==> src/rtl/dreg_slice_sequencer_pkg.sv <==
// dreg_seq_pkg: op and size codes, sequencer states and CCR bit positions shared by the
// dreg_slice_sequencer slice.
package dreg_seq_pkg;
    localparam logic [2:0] OP_MOVE = 3'd0, OP_ADD = 3'd1, OP_SUB = 3'd2, OP_AND = 3'd3;
    localparam logic [2:0] OP_OR = 3'd4, OP_EOR = 3'd5, OP_ADDX = 3'd6, OP_SUBX = 3'd7;
    localparam logic [1:0] SIZE_B = 2'd0, SIZE_W = 2'd1, SIZE_L = 2'd2;
    localparam int CCR_X = 4, CCR_N = 3, CCR_Z = 2, CCR_V = 1, CCR_C = 0;
    typedef enum logic [1:0] {ST_IDLE, ST_LATCH, ST_SLICE, ST_WRITE} state_t;
    function automatic logic [5:0] size_bits(input logic [1:0] size);
        return size == SIZE_B ? 6'd8 : size == SIZE_W ? 6'd16 : 6'd32;
    endfunction
endpackage

==> src/rtl/dreg_slice_sequencer_if.sv <==
// dreg_slice_sequencer_if: decode-side op request, register load and debug read port.
interface dreg_slice_sequencer_if #(parameter int DATA_W = 32, NREGS = 8, RW = $clog2(NREGS));
    logic              START;
    logic [2:0]        OP;
    logic [1:0]        SIZE;
    logic [RW-1:0]     SRC, DST;
    logic              LOAD_EN;
    logic [RW-1:0]     LOAD_SEL;
    logic [DATA_W-1:0] LOAD_DATA;
    logic [RW-1:0]     DBG_SEL;
    logic [DATA_W-1:0] DBG_DATA;
    logic              BUSY, DONE;
    logic [4:0]        CCR;
    modport master (output START, OP, SIZE, SRC, DST, LOAD_EN, LOAD_SEL, LOAD_DATA, DBG_SEL,
                    input DBG_DATA, BUSY, DONE, CCR);
    modport slave (input START, OP, SIZE, SRC, DST, LOAD_EN, LOAD_SEL, LOAD_DATA, DBG_SEL,
                   output DBG_DATA, BUSY, DONE, CCR);
endinterface

==> src/rtl/dreg_slice_sequencer_alu_slice.sv <==
// alu_slice: one ALU_W-bit slice of the D-register ALU; a is the destination operand, b the source.
module alu_slice import dreg_seq_pkg::*; #(parameter int ALU_W = 16) (
    input  logic [2:0]       op,
    input  logic [ALU_W-1:0] a,
    input  logic [ALU_W-1:0] b,
    input  logic             cin,
    output logic [ALU_W-1:0] result,
    output logic             cout,
    output logic             ovf
);
    logic [ALU_W:0] sum, dif;
    logic add, sub;
    always_comb begin
        sum = {1'b0, a} + {1'b0, b} + {{ALU_W{1'b0}}, cin};
        dif = {1'b0, a} - {1'b0, b} - {{ALU_W{1'b0}}, cin};
        add = op == OP_ADD || op == OP_ADDX;
        sub = op == OP_SUB || op == OP_SUBX;
        result = op == OP_MOVE ? b : op == OP_AND ? a & b : op == OP_OR ? a | b :
                 op == OP_EOR ? a ^ b : sub ? dif[ALU_W-1:0] : sum[ALU_W-1:0];
        cout = add ? sum[ALU_W] : sub & dif[ALU_W];
        ovf = (add | sub) & (sub ? a[ALU_W-1] ^ b[ALU_W-1] : ~(a[ALU_W-1] ^ b[ALU_W-1]))
              & (result[ALU_W-1] ^ a[ALU_W-1]);
    end
endmodule

==> src/rtl/dreg_slice_sequencer.sv <==
// dreg_slice_sequencer: D-register file with a sequencer running byte/word/long ops through an ALU_W slice.
// Define DREG_SEQ_EXTEND_EN to enable ADDX/SUBX; otherwise they run as timed no-ops.
module dreg_slice_sequencer import dreg_seq_pkg::*; #(
    parameter int DATA_W = 32,
    parameter int ALU_W  = 16,
    parameter int NREGS  = 8
) (
    input logic CLK,
    input logic RESET,
    dreg_slice_sequencer_if.slave bus
);
    localparam int RW = $clog2(NREGS);
    state_t state, nxt;
    logic [DATA_W-1:0] regs [NREGS];
    logic [2:0] op_q;
    logic [1:0] size_q;
    logic [RW-1:0] src_q, dst_q;
    logic [DATA_W-1:0] a_q, b_q, res_q, mask, wr_val;
    logic [DATA_W:0] r_ext, a_ext, b_ext;
    logic [5:0] idx, sb, nsl;
    logic carry_q, ovf_q, done_q;
    logic [4:0] ccr, ccr_nxt, ccr_x;
    logic [ALU_W-1:0] a_sl, b_sl, r_sl;
    logic c_sl, v_sl, n, z, v, c, narrow, is_x, is_sub, wr_en;
    alu_slice #(.ALU_W(ALU_W)) u_alu (
        .op(op_q), .a(a_sl), .b(b_sl), .cin(carry_q), .result(r_sl), .cout(c_sl), .ovf(v_sl)
    );
    always_comb begin
        sb = size_bits(size_q);
        mask = sb >= 6'(DATA_W) ? '1 : (DATA_W'(1) << sb) - DATA_W'(1);
        nsl = sb < 6'(ALU_W) ? 6'd1 : sb / 6'(ALU_W);
        a_sl = ALU_W'(a_q >> (idx * 6'(ALU_W)));
        b_sl = ALU_W'(b_q >> (idx * 6'(ALU_W)));
        nxt = state == ST_IDLE ? (bus.START ? ST_LATCH : ST_IDLE) :
              state == ST_LATCH ? ST_SLICE :
              state == ST_SLICE ? (idx == nsl - 6'd1 ? ST_WRITE : ST_SLICE) : ST_IDLE;
    end
    // Operands are zero-extended above the op size, so a narrow op's carry lands in result bit sb.
    always_comb begin
        is_x = op_q == OP_ADDX || op_q == OP_SUBX;
        is_sub = op_q == OP_SUB || op_q == OP_SUBX;
        r_ext = {1'b0, res_q};
        a_ext = {1'b0, a_q};
        b_ext = {1'b0, b_q};
        narrow = sb < 6'(ALU_W);
        n = r_ext[sb - 6'd1];
        z = (res_q & mask) == '0;
        c = narrow ? r_ext[sb] : carry_q;
        v = narrow ? (is_sub ? a_ext[sb - 6'd1] ^ b_ext[sb - 6'd1] : ~(a_ext[sb - 6'd1] ^ b_ext[sb - 6'd1]))
                     & (r_ext[sb - 6'd1] ^ a_ext[sb - 6'd1]) : ovf_q;
`ifdef DREG_SEQ_EXTEND_EN
        wr_en = 1'b1;
        ccr_x = {c, n, z & ccr[CCR_Z], v, c};
`else
        wr_en = !is_x;
        ccr_x = ccr;
`endif
        ccr_nxt = is_x ? ccr_x : (op_q == OP_ADD || op_q == OP_SUB) ? {c, n, z, v, c} :
                  {ccr[CCR_X], n, z, 2'b00};
        wr_val = (regs[dst_q] & ~mask) | (res_q & mask);
    end
    always_ff @(posedge CLK) begin
        if (RESET) begin
            state <= ST_IDLE;
            done_q <= 1'b0;
            ccr <= '0;
            for (int i = 0; i < NREGS; i++) regs[i] <= '0;
        end else begin
            state <= nxt;
            done_q <= state == ST_WRITE;
            if (state == ST_IDLE && bus.LOAD_EN) regs[bus.LOAD_SEL] <= bus.LOAD_DATA;
            if (state == ST_IDLE && bus.START) begin
                op_q <= bus.OP;
                size_q <= bus.SIZE;
                src_q <= bus.SRC;
                dst_q <= bus.DST;
            end
            if (state == ST_LATCH) begin
                a_q <= regs[dst_q] & mask;
                b_q <= regs[src_q] & mask;
                res_q <= '0;
                idx <= '0;
                carry_q <= is_x & ccr[CCR_X];
                ovf_q <= 1'b0;
            end
            if (state == ST_SLICE) begin
                res_q <= res_q | (DATA_W'(r_sl) << (idx * 6'(ALU_W)));
                carry_q <= c_sl;
                ovf_q <= v_sl;
                idx <= idx + 6'd1;
            end
            if (state == ST_WRITE) begin
                if (wr_en) regs[dst_q] <= wr_val;
                ccr <= ccr_nxt;
            end
        end
    end
    assign bus.BUSY = state != ST_IDLE;
    assign bus.DONE = done_q;
    assign bus.CCR = ccr;
    assign bus.DBG_DATA = regs[bus.DBG_SEL];
endmodule

==> src/flat_wrapper.sv <==
// flat-port wrapper written by rule: the top's interface ports become plain ports
module dreg_slice_sequencer_flat import dreg_seq_pkg::*;
#(
    parameter int DATA_W = 32,
    parameter int ALU_W  = 16,
    parameter int NREGS  = 8
)
  (CLK, RESET, bus_START, bus_OP, bus_SIZE, bus_SRC, bus_DST, bus_LOAD_EN, bus_LOAD_SEL, bus_LOAD_DATA, bus_DBG_SEL, bus_DBG_DATA, bus_BUSY, bus_DONE, bus_CCR);
  dreg_slice_sequencer_if #(.DATA_W(DATA_W), .NREGS(NREGS)) bus_i ();
  input logic CLK;
  input logic RESET;
  input wire logic [$bits(bus_i.START)-1:0] bus_START;
  input wire logic [$bits(bus_i.OP)-1:0] bus_OP;
  input wire logic [$bits(bus_i.SIZE)-1:0] bus_SIZE;
  input wire logic [$bits(bus_i.SRC)-1:0] bus_SRC;
  input wire logic [$bits(bus_i.DST)-1:0] bus_DST;
  input wire logic [$bits(bus_i.LOAD_EN)-1:0] bus_LOAD_EN;
  input wire logic [$bits(bus_i.LOAD_SEL)-1:0] bus_LOAD_SEL;
  input wire logic [$bits(bus_i.LOAD_DATA)-1:0] bus_LOAD_DATA;
  input wire logic [$bits(bus_i.DBG_SEL)-1:0] bus_DBG_SEL;
  output wire logic [$bits(bus_i.DBG_DATA)-1:0] bus_DBG_DATA;
  output wire logic [$bits(bus_i.BUSY)-1:0] bus_BUSY;
  output wire logic [$bits(bus_i.DONE)-1:0] bus_DONE;
  output wire logic [$bits(bus_i.CCR)-1:0] bus_CCR;
  assign bus_i.START = bus_START;
  assign bus_i.OP = bus_OP;
  assign bus_i.SIZE = bus_SIZE;
  assign bus_i.SRC = bus_SRC;
  assign bus_i.DST = bus_DST;
  assign bus_i.LOAD_EN = bus_LOAD_EN;
  assign bus_i.LOAD_SEL = bus_LOAD_SEL;
  assign bus_i.LOAD_DATA = bus_LOAD_DATA;
  assign bus_i.DBG_SEL = bus_DBG_SEL;
  assign bus_DBG_DATA = bus_i.DBG_DATA;
  assign bus_BUSY = bus_i.BUSY;
  assign bus_DONE = bus_i.DONE;
  assign bus_CCR = bus_i.CCR;
  dreg_slice_sequencer #(.DATA_W(DATA_W), .ALU_W(ALU_W), .NREGS(NREGS)) u_core (.CLK(CLK), .RESET(RESET), .bus(bus_i));
endmodule
==> config.mk <==
export PLATFORM = ihp-sg13g2
export DESIGN_NAME = dreg_slice_sequencer_flat
export DESIGN_NICKNAME = d
export VERILOG_FILES = /design/src/rtl/dreg_slice_sequencer_pkg.sv /design/src/rtl/dreg_slice_sequencer_if.sv /design/src/rtl/dreg_slice_sequencer_alu_slice.sv /design/src/rtl/dreg_slice_sequencer.sv /design/src/flat_wrapper.sv
export SDC_FILE = /design/constraint.sdc
export NUM_CORES = 1
export LEC_CHECK = 0
export ABC_CLOCK_PERIOD_IN_PS = 3700
export BUFFER_PORTS_ARGS = -buffer_cell sg13g2_buf_1
export CELL_PAD_IN_SITES_DETAIL_PLACEMENT = 1
export CELL_PAD_IN_SITES_GLOBAL_PLACEMENT = 1
export CORE_MARGIN = 20
export CORE_UTILIZATION = 52
export CTS_CLUSTER_SIZE = 7
export DETAILED_ROUTE_END_ITERATION = 10
export HOLD_SLACK_MARGIN = 0.03
export PLACE_DENSITY_LB_ADDON = 0.1
export SYNTH_ARGS = -nofsm -noshare
export SYNTH_HDL_FRONTEND = slang
export SYNTH_HIERARCHICAL = 1
export SYNTH_SLANG_ARGS = --single-unit
==> constraint.sdc <==
create_clock -name CLK -period 3.7 [get_ports CLK]
set_input_delay 0.37 -clock CLK [delete_from_list [all_inputs] [get_ports CLK]]
set_output_delay 0.37 -clock CLK [all_outputs]
set_load 0.01 [all_outputs]
==> results_dict.tcl, run 1 <==
set metrics [dict create \
    iter_0_drt_violations 1429 \
    cp_num_buf_inv 4 \
    tritoncts "done" \
    drcViolationCount 0 \
    chipWidth_um 347 \
    yosysWarningCount 5 \
    post_synth_instance_area_um2 49000 \
    data_required_time_of_the_worst_path_ns 3.87 \
    min_from "bus_SIZE[1]" \
    tns_ns 0 \
    finalNetCount 3312 \
    synth.mux.area_fraction 0.286 \
    total_power_mw 14.4 \
    initial_core_util 0.529 \
    power_leakage_nw 2400 \
    postSynthRegisterBits 385 \
    sort_of_element_at_the_end_of_the_critical_path "register" \
    critPathTopFamily "compound AO/OA/AOI/OAI gates" \
    layout_min_cycle_time_ns 3.50 \
    worst_path_max_delay_cell "sg13g2_a21oi_1" \
    die_area_um2 120000 \
    synth_comb_area_leader "multiplexers" \
    launching_instance_or_port_of_the_critical_path "u_core/idx[0]" \
    route.vias.total 22056 \
    result_of_the_run "completed" \
    io_buffers 91 \
    clock_slew_at_reported_path_ffs_ns 0.02 \
    arrival_ns 3.66 \
    maxCapViolations 0 \
    synth_compound_area_frac 0.0877 \
    initial_antenna_violation_count 0 \
    layout_stage_area_growth_over_the_synthesis_result_pct 10.6 \
    detail_route.wirelength_mm 124 \
    timing.slew.headroom 0.629 \
    num_rows 80 \
    power.ir.vdd_worst_mv 6.94 \
    post-synth-top-area-fraction 0.385 \
    synth.yosys.seq_area_share 0.385 \
    regToRegSetupSlack_ns 0.20 \
    cts_hold_buf 0 \
    final_util 0.585 \
    worstSkewPairLatency_ns 0.29 \
    path_max_fanout 8 \
    cts-htree-levels 3 \
    grt_util_all_layers 0.131 \
    yosys_most_used_dff "sg13g2_dfrbpq_1" \
    critPathKind "reg -> reg" \
    fin_worst_skew_ns 0.00653 \
    worst_pin_slew_ns 0.931 \
    number_of_different_library_cells_in_the_post_synthesis_netlist 39 \
    post_route_cells_drive_above_1_share 0.0319 \
    clock-root-buffer "sg13g2_buf_16" \
    yosys-top-cells-area "sg13g2_dfrbpq_1 (38%), sg13g2_mux2_1 (16%), sg13g2_mux4_1 (13%), sg13g2_nor2b_1 (5.0%), sg13g2_nand2_1 (3.4%)" \
    routed_via_density 6.77 \
    clock.fmax_mhz 286 \
    holdCritPathClass "in -> reg" \
    detailed_routing_iterations_pass_1 5 \
    synthDominantAreaCellType "sg13g2_dfrbpq_1" \
    first_global_vias 22498 \
    max-clock-path-buffers 3 \
    worstReg2RegStart "u_core/idx[0]" \
    power_per_cell_area_nw_per_um2 265 \
    synth_simple_gate_area_frac 0.155 \
    timing.final.max_slew_violations 0 \
    timing.critical_path.slowest_cell_delay_ns 0.32 \
    chipHeight_um 347 \
    grt_setup_unrepaired "yes" \
    netlist_top_cells_count "sg13g2_mux2_1 (423), sg13g2_dfrbpq_1 (385), sg13g2_nor2b_1 (268), sg13g2_nand2_1 (231), sg13g2_a21oi_1 (182)" \
    first_pass_grt_wire_length_mm 183 \
    synthXorXnorAreaFrac 0.00503 \
    post_synth.cell_area_avg_um2 18.1 \
    grt_max_degree 9 \
    cts_made_buffers 64 \
    period_share 0.945 \
    synth.most_common_cell "sg13g2_mux2_1" \
    routed-wl-metal4_mm 5.41 \
    drtAntennaViolNets 0 \
    syn_inst 2702 \
    routed-wl-metal3_mm 54.6 \
    clock_sinks 385 \
    global_route.overflow_total 0 \
    ioPinCount 92 \
    core_area_um2 92800 \
    timing.final.hold_violations 0 \
    insertedDiodeCount 0 \
    setup_viol 0 \
    wl_per_cell_um 38.2 \
    fanout_violations 0 \
    path_cells "buf_1 -> buf_1 -> buf_1 -> buf_2 -> nand2_1 -> a21oi_1 -> nor2_1 -> nor3_1 -> nor2b_1 -> a221oi_1 -> or2_1 -> mux2_2 -> a221oi_1 -> a21oi_1 -> a221oi_1 -> nand3b_1 -> nand3b_1 -> a22oi_1 -> o21ai_1" \
    cp-start-kind "register" \
    metal2Wirelength_mm 64.2 \
    tap_cells 0 \
    dp_hpwl_mm 99.2 \
    place.gp.congestion 0.509 \
]
## where the power goes
part           internal (mW)  total, mW  switching, mW
Combinational           1.96       4.00           2.04
Clock                   2.55       3.88           1.33
Sequential              6.16       6.48          0.320
## worst paths after layout
check / endpoint / cells past startpoint
worst max-delay path: u_core/ovf_q / 19
worst max register to register: u_core/ovf_q / 19
worst min register to register: u_core/b_q[0] / 2
worst min-delay path: u_core/size_q[1] / 2
## registers in the layout, summed over array words and instances (netlist names), 3 cells and up, named ones only
signal / cells
u_core/regs: 256
u_core/a_q: 32
u_core/b_q: 32
u_core/res_q: 32
u_core/idx: 6
u_core/bus.CCR: 5
u_core/dst_q: 3
u_core/op_q: 3
u_core/src_q: 3
## per-layer routing
layer,vias to the layer above,share of wire,global-route usage
Metal1,10807,-,-
Metal2,10563,0.52,0.328
Metal3,676,0.44,0.206
Metal4,10,0.043,0.00366
Metal5,-,0.00072,0
## area by class of cell
class / instances / area [µm²]
clock buffer: 65 / 2950
inverter: 93 / 515
sequential: 385 / 18900
timing repair buffer: 399 / 2920
tie: 385 / 2790
fill: 5864 / 38500
multi-input combinational: 1931 / 26200
## layout by cell type, fill, tap and decap left out
| cell | n |
|---|---|
| sg13g2_a21o_1 | 21 |
| sg13g2_a21oi_1 | 180 |
| sg13g2_a21oi_2 | 2 |
| sg13g2_a221oi_1 | 26 |
| sg13g2_a22oi_1 | 76 |
| sg13g2_and2_1 | 25 |
| sg13g2_and2_2 | 1 |
| sg13g2_and3_1 | 4 |
| sg13g2_and4_1 | 2 |
| sg13g2_buf_1 | 388 |
| sg13g2_buf_16 | 65 |
| sg13g2_buf_2 | 11 |
| sg13g2_dfrbpq_1 | 385 |
| sg13g2_inv_1 | 88 |
| sg13g2_inv_2 | 5 |
| sg13g2_mux2_1 | 423 |
| sg13g2_mux2_2 | 3 |
| sg13g2_mux4_1 | 165 |
| sg13g2_nand2_1 | 231 |
| sg13g2_nand2_2 | 4 |
| sg13g2_nand2b_1 | 28 |
| sg13g2_nand3_1 | 64 |
| sg13g2_nand3b_1 | 8 |
| sg13g2_nand4_1 | 10 |
| sg13g2_nor2_1 | 147 |
| sg13g2_nor2_2 | 3 |
| sg13g2_nor2b_1 | 267 |
| sg13g2_nor2b_2 | 1 |
| sg13g2_nor3_1 | 30 |
| sg13g2_nor3_2 | 4 |
| sg13g2_nor4_1 | 26 |
| sg13g2_nor4_2 | 3 |
| sg13g2_o21ai_1 | 130 |
| sg13g2_or2_1 | 21 |
| sg13g2_or2_2 | 2 |
| sg13g2_or3_1 | 7 |
| sg13g2_tiehi | 385 |
| sg13g2_xnor2_1 | 10 |
| sg13g2_xor2_1 | 7 |
## kinds of logic after synthesis
kind of cell,count (synthesis)
simple gates,888
mux,591
compound gates,435
flops,385
buf+inv,385
xor+xnor,17
other cells,1
## worst reg2reg max path, stage delays in order (launching register included)
cell and delay (ns):
sg13g2_dfrbpq_1 0.23, sg13g2_buf_1 0.18, sg13g2_buf_1 0.16, sg13g2_buf_1 0.16
sg13g2_buf_2 0.15, sg13g2_nand2_1 0.07, sg13g2_a21oi_1 0.32, sg13g2_nor2_1 0.16
sg13g2_nor3_1 0.25, sg13g2_nor2b_1 0.16, sg13g2_a221oi_1 0.19, sg13g2_or2_1 0.19
sg13g2_mux2_2 0.15, sg13g2_a221oi_1 0.20, sg13g2_a21oi_1 0.13, sg13g2_a221oi_1 0.26
sg13g2_nand3b_1 0.13, sg13g2_nand3b_1 0.09, sg13g2_a22oi_1 0.09, sg13g2_o21ai_1 0.07
## timing repair
action	CTS	global route
gates resized for setup	0	3
setup buffers	0	3
setup endpoints to repair	0	13
## per-stage QoR
stage	instance area [µm²]	setup WS (ns)	hold WS (ns)	std cells
after global routing	54200	-0.00416	0.207	3258
after floorplan	51800	0.548	0.261	3086
after detailed placement	51200	0.167	0.276	3190
after CTS	54200	0.148	0.211	3255
after global placement	51200	0.285	0.272	3190
final	54200	0.205	0.268	3258
Note: power is estimated with default switching activity, not from simulation.
==> run 2: changes to the inputs <==
Settings changed: ABC_AREA from default to 1, CORE_UTILIZATION 52 to 49.
==> run 2 against run 1 <==
  * Clock skew rose by 0.0046 ns
  * Synthesized cell count rose by 46%
  * Flip-flop and latch count did not move
  * Sequential share of layout area fell by 0.55 points
  * Setup slack improved by 0.36 ns
  * Critical path depth rose by 9
  * Design area rose by 1.6%
  * Largest cell class unchanged
  * Largest power group unchanged
==> results_dict.tcl, run 2 <==
set metrics [dict create \
    worst_path_max_delay_cell "sg13g2_dfrbpq_1" \
    power_per_cell_area_nw_per_um2 299 \
    global_route.overflow_total 0 \
    io_buffers 91 \
    detailed_routing_iterations_pass_1 5 \
    power.ir.vdd_worst_mv 14.2 \
    arrival_ns 3.30 \
    fanout_violations 0 \
    post-place-cells 4441 \
    critPathKind "reg -> reg" \
    syn_inst 3935 \
    mostFrequentLayoutCells "sg13g2_nand2_1 (721), sg13g2_nand3_1 (604), sg13g2_buf_1 (461), sg13g2_inv_1 (431), sg13g2_a21oi_1 (416)" \
    dp_hpwl_mm 117 \
    power.switching_mw 5.60 \
    routed_via_density 6.20 \
    first_global_vias 27943 \
    post_synth_instance_area_um2 50100 \
    route.vias.total 27951 \
    timing.slew.headroom 0.717 \
    power_leakage_nw 2580 \
    routed-wl-metal4_mm 6.77 \
    timing.critical_path.slowest_cell_delay_ns 0.23 \
    final_util 0.549 \
    post_route_cells_drive_above_1_share 0.0908 \
    layout_min_cycle_time_ns 3.14 \
    grt_max_degree 9 \
    cts_post_setup_buffers_inserted 0 \
    yosysWarningCount 5 \
    data_required_time_of_the_worst_path_ns 3.87 \
    first_pass_grt_wire_length_mm 214 \
    yosys-top-cells-area "sg13g2_dfrbpq_1 (38%), sg13g2_nand3_1 (11%), sg13g2_nand2_1 (10%), sg13g2_a21oi_1 (7.5%), sg13g2_o21ai_1 (6.8%)" \
    hold_ws_ns 0.223 \
    iter_0_drt_violations 1637 \
    netlist_top_cells_count "sg13g2_nand2_1 (721), sg13g2_nand3_1 (604), sg13g2_inv_1 (431), sg13g2_a21oi_1 (416), sg13g2_dfrbpq_1 (385)" \
    fin_cells 4506 \
    cts_hold_buf 0 \
    combinationalPowerShare 0.348 \
    maxCapViolations 0 \
    result_of_the_run "completed" \
    chipHeight_um 360 \
    clock_slew_at_reported_path_ffs_ns 0.02 \
    max-clock-path-buffers 3 \
    grt_util_all_layers 0.145 \
    layout_commonest_cell "sg13g2_nand2_1" \
    worst_pin_slew_ns 0.710 \
    detail_route.wirelength_mm 146 \
    period_share 0.848 \
    tritoncts "done" \
    p_int_mw 10.9 \
    wl_per_cell_um 32.5 \
    sort_of_element_at_the_end_of_the_critical_path "register" \
    place.gp.congestion 0.519 \
    worstSkewPairLatency_ns 0.30 \
    clock.fmax_mhz 319 \
    fillers 7515 \
    layout_stage_area_growth_over_the_synthesis_result_pct 9.89 \
    core_area_um2 100000 \
    chipWidth_um 360 \
    timing.final.hold_violations 0 \
    cp_num_buf_inv 4 \
    die_area_um2 130000 \
    finalNetCount 4560 \
    largest_register_ff_count 256 \
    clock-root-buffer "sg13g2_buf_16" \
    synth.yosys.seq_area_share 0.376 \
    tns_ns 0 \
    fin_worst_skew_ns 0.0111 \
    total_power_mw 16.5 \
    routed-wl-metal3_mm 68.5 \
    yosys_most_used_dff "sg13g2_dfrbpq_1" \
    ioPinCount 92 \
    cts_made_buffers 64 \
    post_synth.cell_area_avg_um2 12.7 \
    synth.most_common_cell "sg13g2_nand2_1" \
    power_frac_seq 0.414 \
    cp-start-kind "register" \
    post-synth-top-area-fraction 0.376 \
    tap_cells 0 \
    initial_antenna_violation_count 0 \
    number_of_different_library_cells_in_the_post_synthesis_netlist 34 \
    clockPowerShare 0.238 \
    metal2Wirelength_mm 70.8 \
    initial_core_util 0.500 \
    drtAntennaViolNets 0 \
    critPathTopFamily "simple AND/OR/NAND/NOR gates" \
    path_max_fanout 8 \
    grt_setup_unrepaired "no" \
    insertedDiodeCount 0 \
    regMostFlops "u_core/regs" \
    drcViolationCount 0 \
    cts_resized 0 \
    timing.final.max_slew_violations 0 \
    swShare 0.340 \
    holdCritPathClass "in -> reg" \
    synthDominantAreaCellType "sg13g2_dfrbpq_1" \
    setup_viol 0 \
    postSynthRegisterBits 385 \
    clock_sinks 385 \
    cts-htree-levels 3 \
    num_rows 83 \
]
## run 2: layout make-up
class                           instances  area [µm²]  share of cell area
Timing Repair Buffer                  467        3410              0.0618
Inverter                              436        2390              0.0434
Sequential cell                       385       18900               0.342
Multi-Input combinational cell       2768       24700               0.448
Clock buffer                           65        2950              0.0535
Tie cell                              385        2790              0.0507
## run 2: power by group through the flow
| stage | Clock, mW | Sequential [mW] | Combinational [mW] |
|---|---|---|---|
| CTS | 3.92 | 6.83 | 5.61 |
| floorplan | 0 | 6.63 | 4.24 |
| global route | 4.08 | 6.87 | 6.32 |
| finish | 3.93 | 6.82 | 5.73 |
| global placement | 0 | 6.86 | 5.49 |
| detailed placement | 0 | 6.87 | 5.57 |
## run 2: kinds of logic after synthesis
| logic type | share of synthesized area |
|---|---|
| other | 0.000145 |
| muxes | 0.00326 |
| xor gates and xnor gates | 0.00666 |
| DFF | 0.376 |
| AOI/OAI and AO/OA | 0.163 |
| buffers and inverters | 0.131 |
| and+or+nand+nor | 0.319 |
## run 2: per-stage QoR
step / area, µm² / worst slack, ns
6_report: 55100 / 0.564
5_1_grt: 55100 / 0.141
4_1_cts: 55100 / 0.599
3_5_place_dp: 52100 / 0.622
3_3_place_gp: 52100 / 0.657
2_1_floorplan: 52900 / 0.966
## run 2: path summary, 6_finish.rpt
kind / start / end / slack [ns] / depth (start not counted)
min reg2reg: u_core/regs[1][4] / u_core/regs[1][4] / 0.28 / 2
max reg2reg: u_core/idx[0] / u_core/res_q[30] / 0.56 / 28
max: u_core/idx[0] / u_core/res_q[30] / 0.56 / 28
min: RESET / u_core/bus.DONE / 0.22 / 2
## run 2: routing by layer
| layer | GRT usage | share of wire | up-vias |
|---|---|---|---|
| Metal1 | - | - | 13894 |
| Metal2 | 0.334 | 0.48 | 13245 |
| Metal3 | 0.247 | 0.47 | 797 |
| Metal4 | 0.00631 | 0.046 | 15 |
| Metal5 | 0 | 0.0013 | - |
==> run 3: changes to the inputs <==
Settings changed: ABC_AREA 1 to 0, ABC_CLOCK_PERIOD_IN_PS 3700 to 3200, CORE_UTILIZATION 49 to 52.
Clock period 3.7 ns to 3.2 ns, I/O delays scaled along.
==> run 3 against run 2 <==
  * Design area up 0.13%
  * Sequential power increased by 10%
  * Critical endpoint unchanged
  * Sequential share of layout area about the same
  * Power increased by 2.0%
==> results_dict.tcl, run 3 (same netlist as run 1, synthesis figures left out) <==
set metrics [dict create \
    result_of_the_run "completed" \
    worstSkewPairLatency_ns 0.30 \
    critical-path-top-cell-by-count "sg13g2_buf_2" \
    largest_register_ff_count 256 \
    finalNetCount 3391 \
    routed_via_density 6.71 \
    r2r.worst_path.cells 24 \
    grt_util_all_layers 0.132 \
    mostFrequentLayoutCells "sg13g2_mux2_1 (423), sg13g2_buf_1 (417), sg13g2_tiehi (385), sg13g2_dfrbpq_1 (383), sg13g2_nor2b_1 (265)" \
    route.vias.total 22414 \
    detailed_routing_iterations_pass_1 5 \
    tritoncts "done" \
    layout_stage_area_growth_over_the_synthesis_result_pct 12.5 \
    drcViolationCount 0 \
    layout_min_cycle_time_ns 3.03 \
    timing.critical_path.slowest_cell_delay_ns 0.23 \
    global_route.overflow_total 0 \
    fanout_violations 0 \
    place.gp.congestion 0.510 \
    max-clock-path-buffers 3 \
    hold_ws_ns 0.215 \
    arrival_ns 3.20 \
    regToRegSetupSlack_ns 0.17 \
    multiInputGateArea_um2 26300 \
    timing.slew.headroom 0.634 \
    worstReg2RegStart "u_core/idx[0]" \
    power_per_cell_area_nw_per_um2 305 \
    timing.final.max_slew_violations 0 \
    clock_slew_at_reported_path_ffs_ns 0.03 \
    cts_hold_buf 0 \
    power.ir.vdd_worst_mv 9.57 \
    worst_path_max_delay_cell "sg13g2_a221oi_1" \
    chipHeight_um 347 \
    grt_max_degree 9 \
    power_leakage_nw 2340 \
    min_to "u_core/op_q[1]" \
    path_cells "buf_4 -> buf_2 -> buf_8 -> nand2_1 -> a21oi_1 -> buf_2 -> nand2b_1 -> buf_1 -> nand3_1 -> a221oi_1 -> buf_2 -> o21ai_1 -> nand3_1 -> a221oi_1 -> nor3_2 -> a221oi_1 -> buf_2 -> buf_2 -> o21ai_1 -> a21o_1 -> nor4_2 -> buf_2 -> a21oi_1 -> nor2_1" \
    num_rows 80 \
    min_from "bus_OP[1]" \
    timing.final.hold_violations 0 \
    holdCritPathClass "in -> reg" \
    cts_made_buffers 64 \
    clock-root-buffer "sg13g2_buf_16" \
    io_buffers 91 \
    maxCapViolations 0 \
    fillers 5854 \
    first_pass_grt_wire_length_mm 184 \
    chipWidth_um 347 \
    seqCellArea_um2 18900 \
    clock_sinks 385 \
    die_area_um2 120000 \
    clock.fmax_mhz 330 \
    drtAntennaViolNets 0 \
    worstReg2RegEnd "u_core/res_q[30]" \
    final_critical_path_setup_slack_ns 0.167 \
    sort_of_element_at_the_end_of_the_critical_path "register" \
    setup_viol 0 \
    layout_commonest_cell "sg13g2_mux2_1" \
    post_route_cells_drive_above_1_share 0.0557 \
    tap_cells 0 \
    preCtsSetupSlack_ns -0.110 \
    cts-htree-levels 3 \
    core_area_um2 92800 \
    cp-start-kind "register" \
    critPathKind "reg -> reg" \
    iter_0_drt_violations 1332 \
    data_required_time_of_the_worst_path_ns 3.37 \
    path_max_fanout 8 \
    first_global_vias 22887 \
    regMostFlops "u_core/regs" \
    detail_route.wirelength_mm 125 \
    fin_worst_skew_ns 0.00807 \
    worst_pin_slew_ns 0.918 \
    initial_antenna_violation_count 0 \
    dp_hpwl_mm 99.3 \
    hold_depth 2 \
    initial_core_util 0.529 \
    ioPinCount 92 \
    wl_per_cell_um 37.6 \
    period_share 0.948 \
]
[run 3: area by class of cell]
cell class              instances  area share
flip-flops and latches        385       0.342
tie cells                     385      0.0507
repair buffers                478      0.0672
inverters                      93     0.00937
clock buffers                  65      0.0534
diodes                          1   0.0000987
multi-input cells            1931       0.477
[run 3: how the worst max path moves through the flow]
stage             startpoint               end  slack [ns]  cells after the start
3_3_place_gp   u_core/idx[0]  u_core/res_q[30]        0.03                     20
5_1_grt        u_core/idx[0]  u_core/res_q[30]       -0.06                     23
2_1_floorplan  u_core/idx[0]      u_core/ovf_q        0.05                     22
6_report       u_core/idx[0]  u_core/res_q[30]        0.17                     24
3_5_place_dp   u_core/idx[0]  u_core/res_q[30]       -0.11                     20
4_1_cts        u_core/idx[0]      u_core/ovf_q       0.008                     20
[run 3: routing by layer]
layer,wire length [µm],GRT usage
Metal2,65000,0.326
Metal3,55200,0.208
Metal4,5190,0.00474
Metal5,149,0.000477
[run 3: worst max-delay path: cells and delay by family (launching register included)]
family / cells / cell delay [ns]
AOI/OAI and AO/OA: 8 / 0.95
DFF: 1 / 0.22
buffers and inverters: 9 / 1.03
and+or+nand+nor: 7 / 0.71
[run 3: stage by stage]
stage	util	area (µm²)	std cells	power [mW]	setup TNS, ns
detailed placement	0.558	51700	3242	12.2	-0.223
CTS	0.590	54800	3312	16.7	0
floorplan	-	51800	3086	11.1	0
finish	0.595	55200	3338	16.8	0
global placement	0.558	51700	3242	12.0	0
global route	0.595	55200	3337	17.3	-0.231
[run 3: report_power, final]
group	internal, mW	switching (mW)
logic	2.39	2.41
registers	7.12	0.382
clock network	2.95	1.55
total	12.5	4.35
[run 3: repair_timing]
item	4_1_cts	5_1_grt
pin swaps	5	22
setup endpoints to repair	3	18
endpoints found under the hold margin	0	0
setup buffers	5	25
gates cloned	0	0
gates resized for setup	6	53
